File: config.mk
export PLATFORM = asap7
export DESIGN_NAME = vcu108_video_monitor_flat
export DESIGN_NICKNAME = d
export VERILOG_FILES = /design/src/rtl/vcu108_video_monitor_pkg.sv /design/src/rtl/vcu108_video_monitor_if.sv /design/src/rtl/vcu108_video_line_measure.sv /design/src/rtl/vcu108_video_monitor.sv /design/src/flat_wrapper.sv
export SDC_FILE = /design/constraint.sdc
export NUM_CORES = 1
export LEC_CHECK = 0
export BUFFER_PORTS_ARGS = -buffer_cell BUFx2_ASAP7_75t_R
export CELL_PAD_IN_SITES_DETAIL_PLACEMENT = 1
export CELL_PAD_IN_SITES_GLOBAL_PLACEMENT = 1
export CORE_ASPECT_RATIO = 1.1
export CORE_MARGIN = 1.2
export CORE_UTILIZATION = 40
export CORNER = TC
export CTS_CLUSTER_SIZE = 16
export DETAILED_ROUTE_END_ITERATION = 12
export PLACE_DENSITY = 0.73
export REMOVE_ABC_BUFFERS = 1
export SETUP_SLACK_MARGIN = 20.0
export SLEW_MARGIN = 15
export SYNTH_ARGS = -nofsm -noshare
export SYNTH_HDL_FRONTEND = slang
export SYNTH_SLANG_ARGS = --single-unit
File: constraint.sdc
# times in ps, capacitances in fF
create_clock -name clk -period 661 [get_ports clk]
set_clock_uncertainty 15 [all_clocks]
set_input_delay 33.05 -clock clk [delete_from_list [all_inputs] [get_ports clk]]
set_output_delay 33.05 -clock clk [all_outputs]
set_load 1 [all_outputs]
File: src/rtl/vcu108_video_monitor_pkg.sv
// Shared types and constants for the VCU108 video timing monitor.
package vcu108_video_monitor_pkg;

  localparam int CNT_W = 12;
  typedef logic [CNT_W-1:0] cnt_t;
  localparam cnt_t CNT_MAX = '1;

  typedef enum logic [1:0] {
    ST_UNARMED  = 2'd0,
    ST_CHECKING = 2'd1,
    ST_LOCKED   = 2'd2
  } lock_state_e;

  // Bit positions inside the sticky error vector.
  localparam int ERR_OVF     = 0;
  localparam int ERR_WIDTH   = 1;
  localparam int ERR_TIMEOUT = 2;

  // Increment that sticks at the top of the 12-bit range.
  function automatic cnt_t sat_inc(input cnt_t v);
    return (v == CNT_MAX) ? v : v + cnt_t'(1);
  endfunction

  function automatic logic [15:0] rotl1(input logic [15:0] v);
    return {v[14:0], v[15]};
  endfunction

endpackage

File: src/rtl/vcu108_video_monitor_if.sv
// Video source bundle: syncs, data enable and pixel word.
interface vcu108_video_monitor_if;
  logic        vsync;
  logic        hsync;
  logic        de;
  logic [15:0] data;

  modport master (output vsync, hsync, de, data);
  modport slave  (input  vsync, hsync, de, data);
endinterface

File: src/rtl/vcu108_video_line_measure.sv
// Per-line measurement: input registering, sync edge detection,
// horizontal / active-width counters and the running pixel checksum.
module vcu108_video_line_measure
  import vcu108_video_monitor_pkg::*;
(
  input  logic                  clk,
  input  logic                  reset,
  vcu108_video_monitor_if.slave video,
  output logic                  frame_start_o,
  output logic                  line_start_o,
  output cnt_t                  ended_len_o,
  output cnt_t                  line_len_o,
  output cnt_t                  ended_act_o,
  output logic [15:0]           checksum_o,
  output logic                  ovf_o
);

  logic        vs_q, hs_q, de_q, vs_prev_q, hs_prev_q;
  logic [15:0] data_q;
  cnt_t        h_cnt_q, act_cnt_q, line_len_q;
  logic [15:0] csum_q;

  assign frame_start_o = vs_q & ~vs_prev_q;
  assign line_start_o  = hs_q & ~hs_prev_q;
  // Length of the line closing at this line start (counter value plus one).
  assign ended_len_o   = sat_inc(h_cnt_q);
  assign ended_act_o   = act_cnt_q;
  assign line_len_o    = line_len_q;
  assign checksum_o    = csum_q;
  assign ovf_o         = (h_cnt_q == CNT_MAX) |
                         (de_q & ~line_start_o & (act_cnt_q == CNT_MAX));

  // Register the raw video inputs once, then keep one more copy for edges.
  always_ff @(posedge clk) begin
    // NOTE: non-blocking assignments keep every register sampling pre-edge values.
    if (reset) begin
      vs_q      <= 1'b0;
      hs_q      <= 1'b0;
      de_q      <= 1'b0;
      data_q    <= '0;
      vs_prev_q <= 1'b0;
      hs_prev_q <= 1'b0;
    end else begin
      vs_q      <= video.vsync;
      hs_q      <= video.hsync;
      de_q      <= video.de;
      data_q    <= video.data;
      vs_prev_q <= vs_q;
      hs_prev_q <= hs_q;
    end
  end

  // Line counters restart at each line start; checksum restarts at frame start.
  always_ff @(posedge clk) begin
    if (reset) begin
      h_cnt_q    <= '0;
      act_cnt_q  <= '0;
      line_len_q <= '0;
      csum_q     <= '0;
    end else begin
      if (line_start_o) begin
        h_cnt_q    <= '0;
        line_len_q <= ended_len_o;
        act_cnt_q  <= cnt_t'(de_q);
      end else begin
        h_cnt_q <= sat_inc(h_cnt_q);
        if (de_q) act_cnt_q <= sat_inc(act_cnt_q);
      end
      if (frame_start_o)
        csum_q <= de_q ? data_q : 16'h0000;
      else if (de_q)
        csum_q <= rotl1(csum_q) ^ data_q;
    end
  end

endmodule

File: src/rtl/vcu108_video_monitor.sv
// Video timing monitor: frame-level counting, measurement outputs,
// lock tracking and vsync timeout.
module vcu108_video_monitor
  import vcu108_video_monitor_pkg::*;
#(
  parameter int LOCK_FRAMES  = 2,
  parameter int TIMEOUT_LOG2 = 24
) (
  input  logic                  clk,
  input  logic                  reset,
  vcu108_video_monitor_if.slave video,
  output logic [11:0]           h_total,
  output logic [11:0]           h_active,
  output logic [11:0]           v_total,
  output logic [11:0]           v_active,
  output logic [15:0]           frame_checksum,
  output logic                  frame_done,
  output logic                  locked,
  output logic [2:0]            error
);

  localparam logic [TIMEOUT_LOG2-1:0] TMO_ONE = 1;

  logic        frame_start, line_start, line_ovf;
  cnt_t        ended_len, line_len, ended_act;
  logic [15:0] checksum;

  vcu108_video_line_measure u_line (
    .clk           (clk),
    .reset         (reset),
    .video         (video),
    .frame_start_o (frame_start),
    .line_start_o  (line_start),
    .ended_len_o   (ended_len),
    .line_len_o    (line_len),
    .ended_act_o   (ended_act),
    .checksum_o    (checksum),
    .ovf_o         (line_ovf)
  );

  cnt_t        line_cnt_q, act_lines_q, first_act_q;
  logic        first_seen_q, meas_valid_q, frame_done_q;
  cnt_t        h_total_q, h_active_q, v_total_q, v_active_q;
  logic [15:0] csum_out_q;
  logic [2:0]  error_q;
  lock_state_e state_q;
  logic [3:0]  match_q;
  logic [TIMEOUT_LOG2-1:0] tmo_q;

  // A line closing with any de cycles counts as active and is width-checked.
  logic ended_active, width_err, frame_ovf, fire_done, timing_same, timeout;
  cnt_t h_total_d, h_active_d, v_total_d, v_active_d;
  logic [3:0] match_inc;

  assign ended_active = line_start & (ended_act != '0);
  assign width_err    = ended_active & first_seen_q & (ended_act != first_act_q);
  assign frame_ovf    = (line_start & ~frame_start & (line_cnt_q == CNT_MAX)) |
                        (ended_active & (act_lines_q == CNT_MAX));

  // Values for the frame closing now; a simultaneous hsync edge closes its last line.
  assign h_total_d  = line_start ? ended_len : line_len;
  assign h_active_d = first_seen_q ? first_act_q : (ended_active ? ended_act : '0);
  assign v_total_d  = line_cnt_q;
  assign v_active_d = ended_active ? sat_inc(act_lines_q) : act_lines_q;

  // The first frame start after reset or timeout only arms measurement.
  assign fire_done   = frame_start & (state_q != ST_UNARMED);
  // With no earlier measurement since arming there is nothing to differ from.
  assign timing_same = ~meas_valid_q |
                       ((h_total_d == h_total_q) && (h_active_d == h_active_q) &&
                        (v_total_d == v_total_q) && (v_active_d == v_active_q));
  assign timeout     = ~frame_start & (&tmo_q);
  assign match_inc   = match_q + 4'd1;

  assign h_total        = h_total_q;
  assign h_active       = h_active_q;
  assign v_total        = v_total_q;
  assign v_active       = v_active_q;
  assign frame_checksum = csum_out_q;
  assign frame_done     = frame_done_q;
  assign error          = error_q;
  assign locked         = (state_q == ST_LOCKED);

  // Per-frame line bookkeeping; line 0 of a new frame may start on the same edge.
  always_ff @(posedge clk) begin
    if (reset) begin
      line_cnt_q   <= '0;
      act_lines_q  <= '0;
      first_act_q  <= '0;
      first_seen_q <= 1'b0;
    end else if (frame_start) begin
      line_cnt_q   <= cnt_t'(line_start);
      act_lines_q  <= '0;
      first_act_q  <= '0;
      first_seen_q <= 1'b0;
    end else if (line_start) begin
      line_cnt_q <= sat_inc(line_cnt_q);
      if (ended_active) begin
        act_lines_q <= sat_inc(act_lines_q);
        if (!first_seen_q) begin
          first_seen_q <= 1'b1;
          first_act_q  <= ended_act;
        end
      end
    end
  end

  // Measurement outputs load on frame_done; error flags are sticky.
  always_ff @(posedge clk) begin
    if (reset) begin
      frame_done_q <= 1'b0;
      h_total_q    <= '0;
      h_active_q   <= '0;
      v_total_q    <= '0;
      v_active_q   <= '0;
      csum_out_q   <= '0;
      error_q      <= '0;
    end else begin
      frame_done_q <= fire_done;
      if (fire_done) begin
        h_total_q  <= h_total_d;
        h_active_q <= h_active_d;
        v_total_q  <= v_total_d;
        v_active_q <= v_active_d;
        csum_out_q <= checksum;
      end
      if (line_ovf | frame_ovf) error_q[ERR_OVF]     <= 1'b1;
      if (width_err)            error_q[ERR_WIDTH]   <= 1'b1;
      if (timeout)              error_q[ERR_TIMEOUT] <= 1'b1;
    end
  end

  // Lock state machine with vsync watchdog; the watchdog wraps after firing.
  always_ff @(posedge clk) begin
    if (reset) begin
      state_q      <= ST_UNARMED;
      match_q      <= '0;
      meas_valid_q <= 1'b0;
      tmo_q        <= '0;
    end else begin
      tmo_q <= frame_start ? '0 : tmo_q + TMO_ONE;
      if (timeout) begin
        state_q      <= ST_UNARMED;
        match_q      <= '0;
        meas_valid_q <= 1'b0;
      end else begin
        case (state_q)
          ST_UNARMED: if (frame_start) begin
            state_q <= ST_CHECKING;
            match_q <= '0;
          end
          ST_CHECKING: if (fire_done) begin
            meas_valid_q <= 1'b1;
            if (timing_same) begin
              match_q <= match_inc;
              if (match_inc >= 4'(LOCK_FRAMES)) state_q <= ST_LOCKED;
            end else begin
              match_q <= '0;
            end
          end
          ST_LOCKED: if (fire_done) begin
            meas_valid_q <= 1'b1;
            if (!timing_same) begin
              state_q <= ST_CHECKING;
              match_q <= '0;
            end
          end
          default: state_q <= ST_UNARMED;
        endcase
      end
    end
  end

endmodule

File: src/flat_wrapper.sv
// flat-port wrapper written by rule: the top's interface ports become plain ports
module vcu108_video_monitor_flat import vcu108_video_monitor_pkg::*;
#(
  parameter int LOCK_FRAMES  = 2,
  parameter int TIMEOUT_LOG2 = 24
)
  (clk, reset, h_total, h_active, v_total, v_active, frame_checksum, frame_done, locked, error, video_vsync, video_hsync, video_de, video_data);
  vcu108_video_monitor_if video_i ();
  input  logic clk;
  input  logic reset;
  output logic [11:0] h_total;
  output logic [11:0] h_active;
  output logic [11:0] v_total;
  output logic [11:0] v_active;
  output logic [15:0] frame_checksum;
  output logic frame_done;
  output logic locked;
  output logic [2:0] error;
  input wire logic [$bits(video_i.vsync)-1:0] video_vsync;
  input wire logic [$bits(video_i.hsync)-1:0] video_hsync;
  input wire logic [$bits(video_i.de)-1:0] video_de;
  input wire logic [$bits(video_i.data)-1:0] video_data;
  assign video_i.vsync = video_vsync;
  assign video_i.hsync = video_hsync;
  assign video_i.de = video_de;
  assign video_i.data = video_data;
  vcu108_video_monitor #(.LOCK_FRAMES(LOCK_FRAMES), .TIMEOUT_LOG2(TIMEOUT_LOG2)) u_core (.clk(clk), .reset(reset), .video(video_i), .h_total(h_total), .h_active(h_active), .v_total(v_total), .v_active(v_active), .frame_checksum(frame_checksum), .frame_done(frame_done), .locked(locked), .error(error));
endmodule
==> qor.txt, run 1 <==
Final hold vios: 0
Fmax: 1900 MHz
Worst slew pin tran: 224 ps
Critical Path Stages: 10
Seq pwr share: 49.4%
CP cell instances: INVx2, AND2x2, AO33x2, OR5x1, OR4x1, OR5x1, OR5x1, OA31x2, OR5x1, AOI21x1
Crit Path Class: reg -> reg
Synthesized area per cell: 0.134 um^2
Total gr overflow: 0
Clock Path Buffers: 3
Die area: 465 um^2
Router iterations before antenna repair: 3
Clk pwr share: 40.5%
Vias per cell: 7.16
I/O pins: 90
Max Cap Viol: 0
M3 wire length: 1.62 mm
DR WL M4: 209 um
PnR worst setup slack: 134 ps
Hold path depth: 6
Row cnt: 73
Synthesized cell area: 147 um^2
Chip Height: 22.5 um
R2R depth: 10
Cell variety after synth: 42
Hold endpoint: u_core.u_line.data_q[5]$_SDFF_PP0_
WP data arrival: 597 ps
Post-CTS Setup Bufs: 0
Combinational fraction of design power: 10.2%
Critical path's top delay family: simple AND/OR/NAND/NOR gates
ANT nets after route: 0
Antenna diodes: 0
Final setup fails: 0
Routed length on M2: 1.32 mm
Area growth syn-to-layout: 13.2%
Die width: 20.7 um
RR Startpoint: u_core.u_line.hs_q$_SDFF_PP0_
Status: finished clean
Vias in the first global route: 9746
Largest net degree at the start of global routing: 65
Yosys reg bits: 209
Initial Util: 41.0%
Most frequent cells in the layout: DFFHQNx1 (209), BUFx2 (184), INVx1 (107)
Core box area: 359 um^2
# fillers: 2268
Crit path largest cell delay: 79 ps
Synth warn: 1
Nets@finish: 1261
Sw frac: 23.0%
First-pass GRT wire length: 5.10 mm
RSZ-0062 raised after global routing: no
Latest clock arrival within the worst-skew pair: 100 ps
Worst setup EP type: register
Detailed Place HPWL: 2.21 mm
Placed cells: 1273
Hold_sp: video_data[5]
Final RePlAce weighted congestion: 0.541
CTS tree: done
Pre-CTS setup slack: 135 ps
Worst path bufs/invs: 1
Register area share after synthesis: 41.5%
FF+latch area: 60.9 um^2
DR WL/cell: 2.31 um
Cell Int Power: 0.000617 W
Rel. slew slack: 30.1%
VDD IR-drop max: 1.34 mV
Post-detailed-routing wire length: 3.24 mm
Startpoint types: register
Slowest stage cell, crit path: DFFHQNx1
Worst-path clk slew: 16 ps
Port Buf Inserts: 89
Period minus WS final: 527 ps
Overall routing resource usage: 8.33%
Most common cell on crit path: OR5x1
Max-slew violations: 0
Final Cycle Share: 79.7%
Pwr/cell area: 4820 nW/um^2
DR vias: 10.1k
Setup TNS: 0 ps
Cell count after synthesis: 1096
CTS H-tree depth: 1
Worst min path class: in -> reg
Share of layout cells above drive strength 1: 43.0%
Multi-input logic area: 75.8 um^2
Flop2flop setup slack: 134 ps
Psw: 0.000185 W
Clk root buf: BUFx4
Reg-to-Reg End: u_core.state_q[1]$_SDFFE_PP0P_
Data required, critical path: 732 ps
CTS Buf Count: 26
Pleak: 162 nW
Worst-path maximum fanout: 18
1st-iter DRT viols: 197
Leading cell type in the layout, fill and taps excluded: DFFHQNx1
Num Clock Sinks: 209
Residual DRC count: 0
Final Non-Filler Cells: 1405
## registers in the layout (all words and copies together), names as in the netlist, 16 cells and up
name / count
u_core.frame_checksum: 16
u_core.tmo_q: 24
u_core.u_line.checksum_o: 16
u_core.u_line.data_q: 16
## power by group through the flow
| stage | clock, W | combinational (W) | sequential, W |
|---|---|---|---|
| 6_report | 0.000325 | 0.0000816 | 0.000396 |
| 5_1_grt | 0.000341 | 0.0000858 | 0.000396 |
| 4_1_cts | 0.000328 | 0.0000810 | 0.000396 |
| 3_5_place_dp | 0 | 0.0000731 | 0.000408 |
| 3_3_place_gp | 0 | 0.0000726 | 0.000408 |
| 2_1_floorplan | 0 | 0.0000554 | 0.000407 |
## per-layer routing
metal / up-vias / global-route usage, % / part of all wire, %
M7: - / 0 / 0
M3: 366 / 17.9 / 50
M2: 5620 / 18.7 / 41
M5: 0 / 1.76 / 2.8
M6: 0 / 0 / 0
M1: 3968 / - / -
M4: 100 / 1.97 / 6.4
## layout make-up
cell class / instances / share of cell area [%]
Clock buffer: 46 / 4.04
Multi-Input combinational cell: 710 / 45.6
Inverter: 110 / 2.92
Clock inverter: 1 / 0.0438
Tap cell: 146 / 2.56
Timing Repair Buffer: 183 / 8.20
Sequential cell: 209 / 36.6
## cell families after synthesis
group	count (synthesis)	synth area share [%]
xor+xnor	88	9.67
flops	209	41.5
simple gates	405	25.4
buf+inv	177	6.88
compound gates	217	16.6
## timing repair
| item | CTS | global route |
|---|---|---|
| hold endpoints to repair | 21 | 5 |
| hold buffers | 80 | 5 |
| endpoints found under the setup margin | 0 | 0 |
| resized for setup | 0 | 0 |
## Yosys cell counts, drive strengths merged
library cell | count | share of area, %
OA211 | 80 | 6.4
AOI21 | 11 | 0.87
AND3 | 44 | 2.6
OR4 | 28 | 2.0
NOR3 | 5 | 0.55
AO221 | 1 | 0.099
INV | 110 | 3.3
OA33 | 1 | 0.099
AO22 | 1 | 0.089
BUF | 67 | 3.6
OA31 | 2 | 0.30
DFFHQN | 209 | 41
OR5 | 15 | 1.2
NAND3 | 2 | 0.22
OA22 | 7 | 0.69
AND4 | 13 | 0.91
AND2 | 54 | 3.3
AO32 | 4 | 0.32
NOR2 | 58 | 3.5
OR3 | 40 | 2.4
OAI21 | 14 | 1.1
OAI22 | 7 | 0.69
XOR2 | 18 | 2.0
OR2 | 41 | 2.5
OA21 | 36 | 2.5
AOI211 | 4 | 0.48
XNOR2 | 70 | 7.7
AND5 | 3 | 0.24
AO21 | 48 | 2.9
AO33 | 1 | 0.099
NAND2 | 102 | 6.1
## worst reg2reg max path: stages, from the launching register on
cell and delay (ps):
DFFHQNx1 79, INVx2 28, AND2x2 53, AO33x2 54, OR5x1 48, OR4x1 36, OR5x1 50, OR5x1 49
OA31x2 40, OR5x1 49, AOI21x1 14
## worst max path at each step
stage / startpoint / to / slack (ps)
after floorplan: u_core.u_line.ended_act_o[7]$_SDFFE_PP0P_ / u_core.state_q[1]$_SDFFE_PP0P_ / 126
after global placement: u_core.u_line.ended_act_o[7]$_SDFFE_PP0P_ / u_core.state_q[1]$_SDFFE_PP0P_ / 141
after detailed placement: u_core.u_line.hs_q$_SDFF_PP0_ / u_core.state_q[1]$_SDFFE_PP0P_ / 135
after CTS: u_core.u_line.hs_q$_SDFF_PP0_ / u_core.state_q[1]$_SDFFE_PP0P_ / 138
after global routing: u_core.u_line.hs_q$_SDFF_PP0_ / u_core.state_q[1]$_SDFFE_PP0P_ / 121
final: u_core.u_line.hs_q$_SDFF_PP0_ / u_core.state_q[1]$_SDFFE_PP0P_ / 134
## metrics by stage
stage               utilization [%]  cell area, um^2  power (W)  hold slack [ps]
floorplan                         -              142   0.000463             12.8
global placement               42.8              153   0.000481             38.8
detailed placement             42.8              153   0.000481             38.0
CTS                            46.3              166   0.000805            0.155
global route                   46.4              166   0.000823           0.0353
finish                         46.4              166   0.000802             6.90
(Power assumes the default switching activity.)
==> run 2, diff against run 1 <==
==> constraint.sdc (replaced) <==
# times in ps, capacitances in fF
create_clock -name clk -period 545 [get_ports clk]
set_clock_uncertainty 15 [all_clocks]
set_input_delay 27.25 -clock clk [delete_from_list [all_inputs] [get_ports clk]]
set_output_delay 27.25 -clock clk [all_outputs]
set_load 1 [all_outputs]
==> run 2 against run 1 <==
- worst hold slack lost 0.48 ps
- final area grew 1.6%
- critical path type unchanged
- critical endpoint is now u_core.tmo_q[23]$_SDFF_PP0_
- critical path depth shrank 1
- largest cell class unchanged
- clock-buffer cell count shrank 1
==> qor.txt, run 2 (synthesized netlist as in run 1, its figures left out) <==
Status: finished clean
Routed length on M2: 1.33 mm
Nets@finish: 1296
Slowest stage cell, crit path: DFFHQNx1
RSZ-0062 raised after global routing: no
Crit Path Class: reg -> reg
Worst slew pin tran: 213 ps
Period minus WS final: 512 ps
Startpoint types: register
Placed cells: 1298
RR Startpoint: u_core.tmo_q[1]$_SDFF_PP0_
ANT nets after route: 0
Final Cycle Share: 93.9%
Leading cell type in the layout, fill and taps excluded: DFFHQNx1
Vias per cell: 7.06
Setup TNS: 0 ps
Die width: 20.7 um
Final setup fails: 0
Die area: 465 um^2
CTS tree: done
DR WL M4: 197 um
VDD IR-drop max: 2.35 mV
Hold_sp: reset
Final Non-Filler Cells: 1439
Row cnt: 73
Critical Path Source: u_core.tmo_q[1]$_SDFF_PP0_
Worst path bufs/invs: 0
Chip Height: 22.5 um
Largest reg by FF count: u_core.tmo_q
I/O pins: 90
Most common cell on crit path: OR3x1
First-pass GRT wire length: 5.11 mm
Share of layout cells above drive strength 1: 44.5%
Pleak: 167 nW
Initial Util: 41.0%
Detailed Place HPWL: 2.21 mm
Residual DRC count: 0
Core box area: 359 um^2
Data required, critical path: 615 ps
Worst-path clk slew: 16 ps
Most frequent cells in the layout: DFFHQNx1 (209), BUFx2 (195), INVx1 (107)
Worst setup EP type: register
Max-slew violations: 0
Design Power: 0.000970 W
CP cell instances: OR5x1, OR5x1, OR3x1, OR3x1, OR3x1, OR4x1, OR3x1, XOR2x2, AND2x4
Overall routing resource usage: 8.43%
Worst-path maximum fanout: 5
Pwr/cell area: 5740 nW/um^2
Clock Path Buffers: 3
DR vias: 10.2k
DR WL/cell: 2.29 um
Port Buf Inserts: 89
Worst min path class: in -> reg
Vias in the first global route: 9922
1st-iter DRT viols: 179
Max Cap Viol: 0
CTS H-tree depth: 1
Router iterations before antenna repair: 4
Antenna diodes: 0
Max reg flops: 24
Critical path's top delay family: simple AND/OR/NAND/NOR gates
# fillers: 2300
Final hold vios: 0
Latest clock arrival within the worst-skew pair: 99 ps
WP data arrival: 582 ps
Num Clock Sinks: 209
Post-detailed-routing wire length: 3.30 mm
M3 wire length: 1.66 mm
Total gr overflow: 0
Area growth syn-to-layout: 15.1%
Crit path largest cell delay: 64 ps
Clk root buf: BUFx4
Final Util: 47.1%
Rel. slew slack: 33.5%
Final RePlAce weighted congestion: 0.552
CTS Buf Count: 26
Largest net degree at the start of global routing: 54
Fmax: 1950 MHz
==> run 2: cell types whose count changed in the layout (fill, tap and decap cells not counted) <==
cell	previous run	this run
BUFx4f	7	5
OR5x1	15	14
BUFx8	23	24
BUFx3	6	31
BUFx10	2	1
BUFx2	184	195
OR5x2	0	1
==> run 2: timing repair <==
item,4_1_cts,5_1_grt
resized for setup,0,1
hold buffers,95,0
setup buffers,0,0
setup endpoints to repair,0,2
hold endpoints to repair,19,0
==> run 2: worst register-to-register path, stage by stage (launching register included) <==
cell      delay (ps)
DFFHQNx1          64
OR5x1             64
OR5x1             64
OR3x1             43
OR3x1             45
OR3x1             47
OR4x1             62
OR3x1             41
XOR2x2            37
AND2x4            18
==> run 2: final timing paths <==
| check | end | slack, ps | cells past startpoint |
|---|---|---|---|
| setup reg to reg | u_core.tmo_q[23]$_SDFF_PP0_ | 33 | 9 |
| setup / recovery | u_core.tmo_q[23]$_SDFF_PP0_ | 33 | 9 |
| hold reg to reg | u_core.u_line.vs_prev_q$_SDFF_PP0_ | 39 | 1 |
| hold / removal | u_core.u_line.checksum_o[12]$_SDFFE_PP0P_ | 6 | 3 |
==> run 2: through the flow <==
stage          hold WS [ps]  area [um^2]  setup slack [ps]
2_1_floorplan          6.96          142              10.3
3_3_place_gp           35.0          156              32.4
3_5_place_dp           35.2          156              26.2
4_1_cts                2.05          169              29.3
5_1_grt                6.58          169              20.7
6_report               6.42          169              33.2
==> run 2: where the power goes <==
group	total, W	internal, W	switching (W)
Clock	0.000387	0.000221	0.000166
Combinational	0.000104	0.0000538	0.0000505
Sequential	0.000479	0.000471	0.00000809
Total	0.000970	0.000745	0.000224
==> run 2: layer usage <==
metal | share of wire [%] | vias up | track usage [%]
M6 | 0 | 0 | 0
M7 | 0 | - | 0
M4 | 6.0 | 97 | 1.66
M3 | 50 | 405 | 18.2
M2 | 40 | 5617 | 18.8
M5 | 3.3 | 0 | 2.13
M1 | - | 4037 | -
==> run 2: final cells by class <==
class	count	area [um^2]	area share, %
clock inverters	1	0.0729	0.0431
flip-flops and latches	209	60.9	36.0
repair buffers	218	16.6	9.80
inverters	110	4.86	2.87
clock buffers	45	6.53	3.86
well taps	146	4.26	2.52
multi-input cells	710	75.9	44.9
==> run 3, diff against run 2 <==
--- a/config.mk
+++ b/config.mk
@@ -9,7 +9,6 @@
 export CELL_PAD_IN_SITES_DETAIL_PLACEMENT = 1
 export CELL_PAD_IN_SITES_GLOBAL_PLACEMENT = 1
 export CORE_ASPECT_RATIO = 1.1
-export CORE_MARGIN = 1.2
 export CORE_UTILIZATION = 40
 export CORNER = TC
 export CTS_CLUSTER_SIZE = 16
==> run 3 against run 2 <==
- first-iteration DRC count grew 41%
- fmax shrank 0.63%
- global-route usage grew 0.53 points
- die area shrank 3.7%
- non-clock buffer count grew 3
- largest cell class unchanged
- final area grew 0.47%
- via count shrank 0.60%
- setup slack lost 3.3 ps
- worst hold slack gained 0.82 ps
- sequential power is essentially flat
- combinational power is essentially flat
==> qor.txt, run 3 (synthesized netlist as in run 1, its figures left out) <==
Startpoint types: register
I/O pins: 90
Max Cap Viol: 0
Final instance area: 170 um^2
Largest net degree at the start of global routing: 50
Placed cells: 1299
Data required, critical path: 614 ps
ANT nets after route: 0
Chip Height: 22.1 um
Largest reg by FF count: u_core.tmo_q
Core box area: 364 um^2
CTS Buf Count: 27
Fmax: 1940 MHz
Antenna diodes: 0
Vias in the first global route: 10.1k
Post-detailed-routing wire length: 3.29 mm
Rel. slew slack: 38.0%
Row cnt: 74
DP Area: 156 um^2
Vias per cell: 6.97
Total gr overflow: 0
Period minus WS final: 515 ps
Most common cell on crit path: OR3x1
Pleak: 168 nW
CP cell instances: OR5x1, OR5x1, OR3x1, OR3x1, OR3x1, OR4x2, OR3x1, XOR2x2, AND2x4
Worst-path clk slew: 16 ps
Die width: 20.3 um
Share of layout cells above drive strength 1: 44.9%
Final Cycle Share: 94.5%
# fillers: 2320
Post-CTS Setup Bufs: 0
RSZ-0062 raised after global routing: yes
Setup TNS: 0 ps
WP data arrival: 584 ps
Final setup fails: 0
Router iterations before antenna repair: 4
VDD IR-drop max: 1.79 mV
1st-iter DRT viols: 253
Worst-path maximum fanout: 5
Worst path bufs/invs: 0
First-pass GRT wire length: 5.18 mm
Latest clock arrival within the worst-skew pair: 101 ps
Port Buf Inserts: 89
Initial Util: 40.4%
Num Clock Sinks: 209
Nets@finish: 1300
Pwr/cell area: 5820 nW/um^2
Detailed Place HPWL: 2.19 mm
Final hold vios: 0
Critical path's top delay family: simple AND/OR/NAND/NOR gates
Worst setup EP type: register
Max reg flops: 24
Worst slew pin tran: 199 ps
Final Util: 46.7%
Residual DRC count: 0
CTS H-tree depth: 1
Final RePlAce weighted congestion: 0.549
Worst min path class: in -> reg
Area growth syn-to-layout: 15.7%
Crit path largest cell delay: 64 ps
Slowest stage cell, crit path: OR5x1
Status: finished clean
Overall routing resource usage: 8.96%
DR WL/cell: 2.27 um
Clk root buf: BUFx4
Final Non-Filler Cells: 1448
Leading cell type in the layout, fill and taps excluded: DFFHQNx1
CTS tree: done
Max-slew violations: 0
Crit Path Class: reg -> reg
DR vias: 10.1k
Die area: 448 um^2
Most frequent cells in the layout: DFFHQNx1 (209), BUFx2 (196), INVx1 (107)
Design Power: 0.000988 W
Clock Path Buffers: 3
## run 3: worst paths after layout
kind,cells past startpoint,slack [ps],from,endpoint
max,9,30,u_core.tmo_q[1]$_SDFF_PP0_,u_core.tmo_q[23]$_SDFF_PP0_
max reg2reg,9,30,u_core.tmo_q[1]$_SDFF_PP0_,u_core.tmo_q[23]$_SDFF_PP0_
min,6,7,reset,u_core.h_active[11]$_SDFFE_PP0P_
min reg2reg,1,39,u_core.error[1]$_SDFFE_PP0P_,u_core.error[1]$_SDFFE_PP0P_
## run 3: power by group
group          switching, W  internal (W)
registers        0.00000808      0.000471
clock network      0.000170      0.000234
logic             0.0000506     0.0000538
## run 3: area by class of cell
type	count	area (um^2)	share of cell area [%]
Multi-Input combinational cell	710	75.9	44.7
Inverter	110	4.86	2.86
Timing Repair Buffer	221	16.8	9.87
Clock inverter	2	0.175	0.103
Tap cell	148	4.32	2.54
Clock buffer	48	6.95	4.09
Sequential cell	209	60.9	35.9
## run 3: worst reg2reg max path, stage delays in order, from the launching register on
cell and delay (ps):
DFFHQNx1 63, OR5x1 63, OR5x1 65, OR3x1 44, OR3x1 46, OR3x1 47, OR4x2 61, OR3x1 39
XOR2x2 37, AND2x4 18
## run 3: metal layers
layer,vias to the layer above,routed length (um),global-route usage (%)
M1,4048,-,-
M2,5603,1330,20.0
M3,354,1700,19.6
M4,90,175,1.72
M5,0,83,1.88
M6,0,0,0
M7,-,0,0
## run 3: timing repair
item,4_1_cts,5_1_grt
hold endpoints to repair,38,0
hold buffers,99,0
endpoints found under the setup margin,0,2
gates resized for setup,0,2
## run 3: stage by stage
step	setup slack (ps)	hold WS, ps
2_1_floorplan	10.3	6.96
3_3_place_gp	33.1	35.0
3_5_place_dp	28.0	35.1
6_report	29.9	7.24
5_1_grt	14.6	5.94
4_1_cts	27.9	6.73
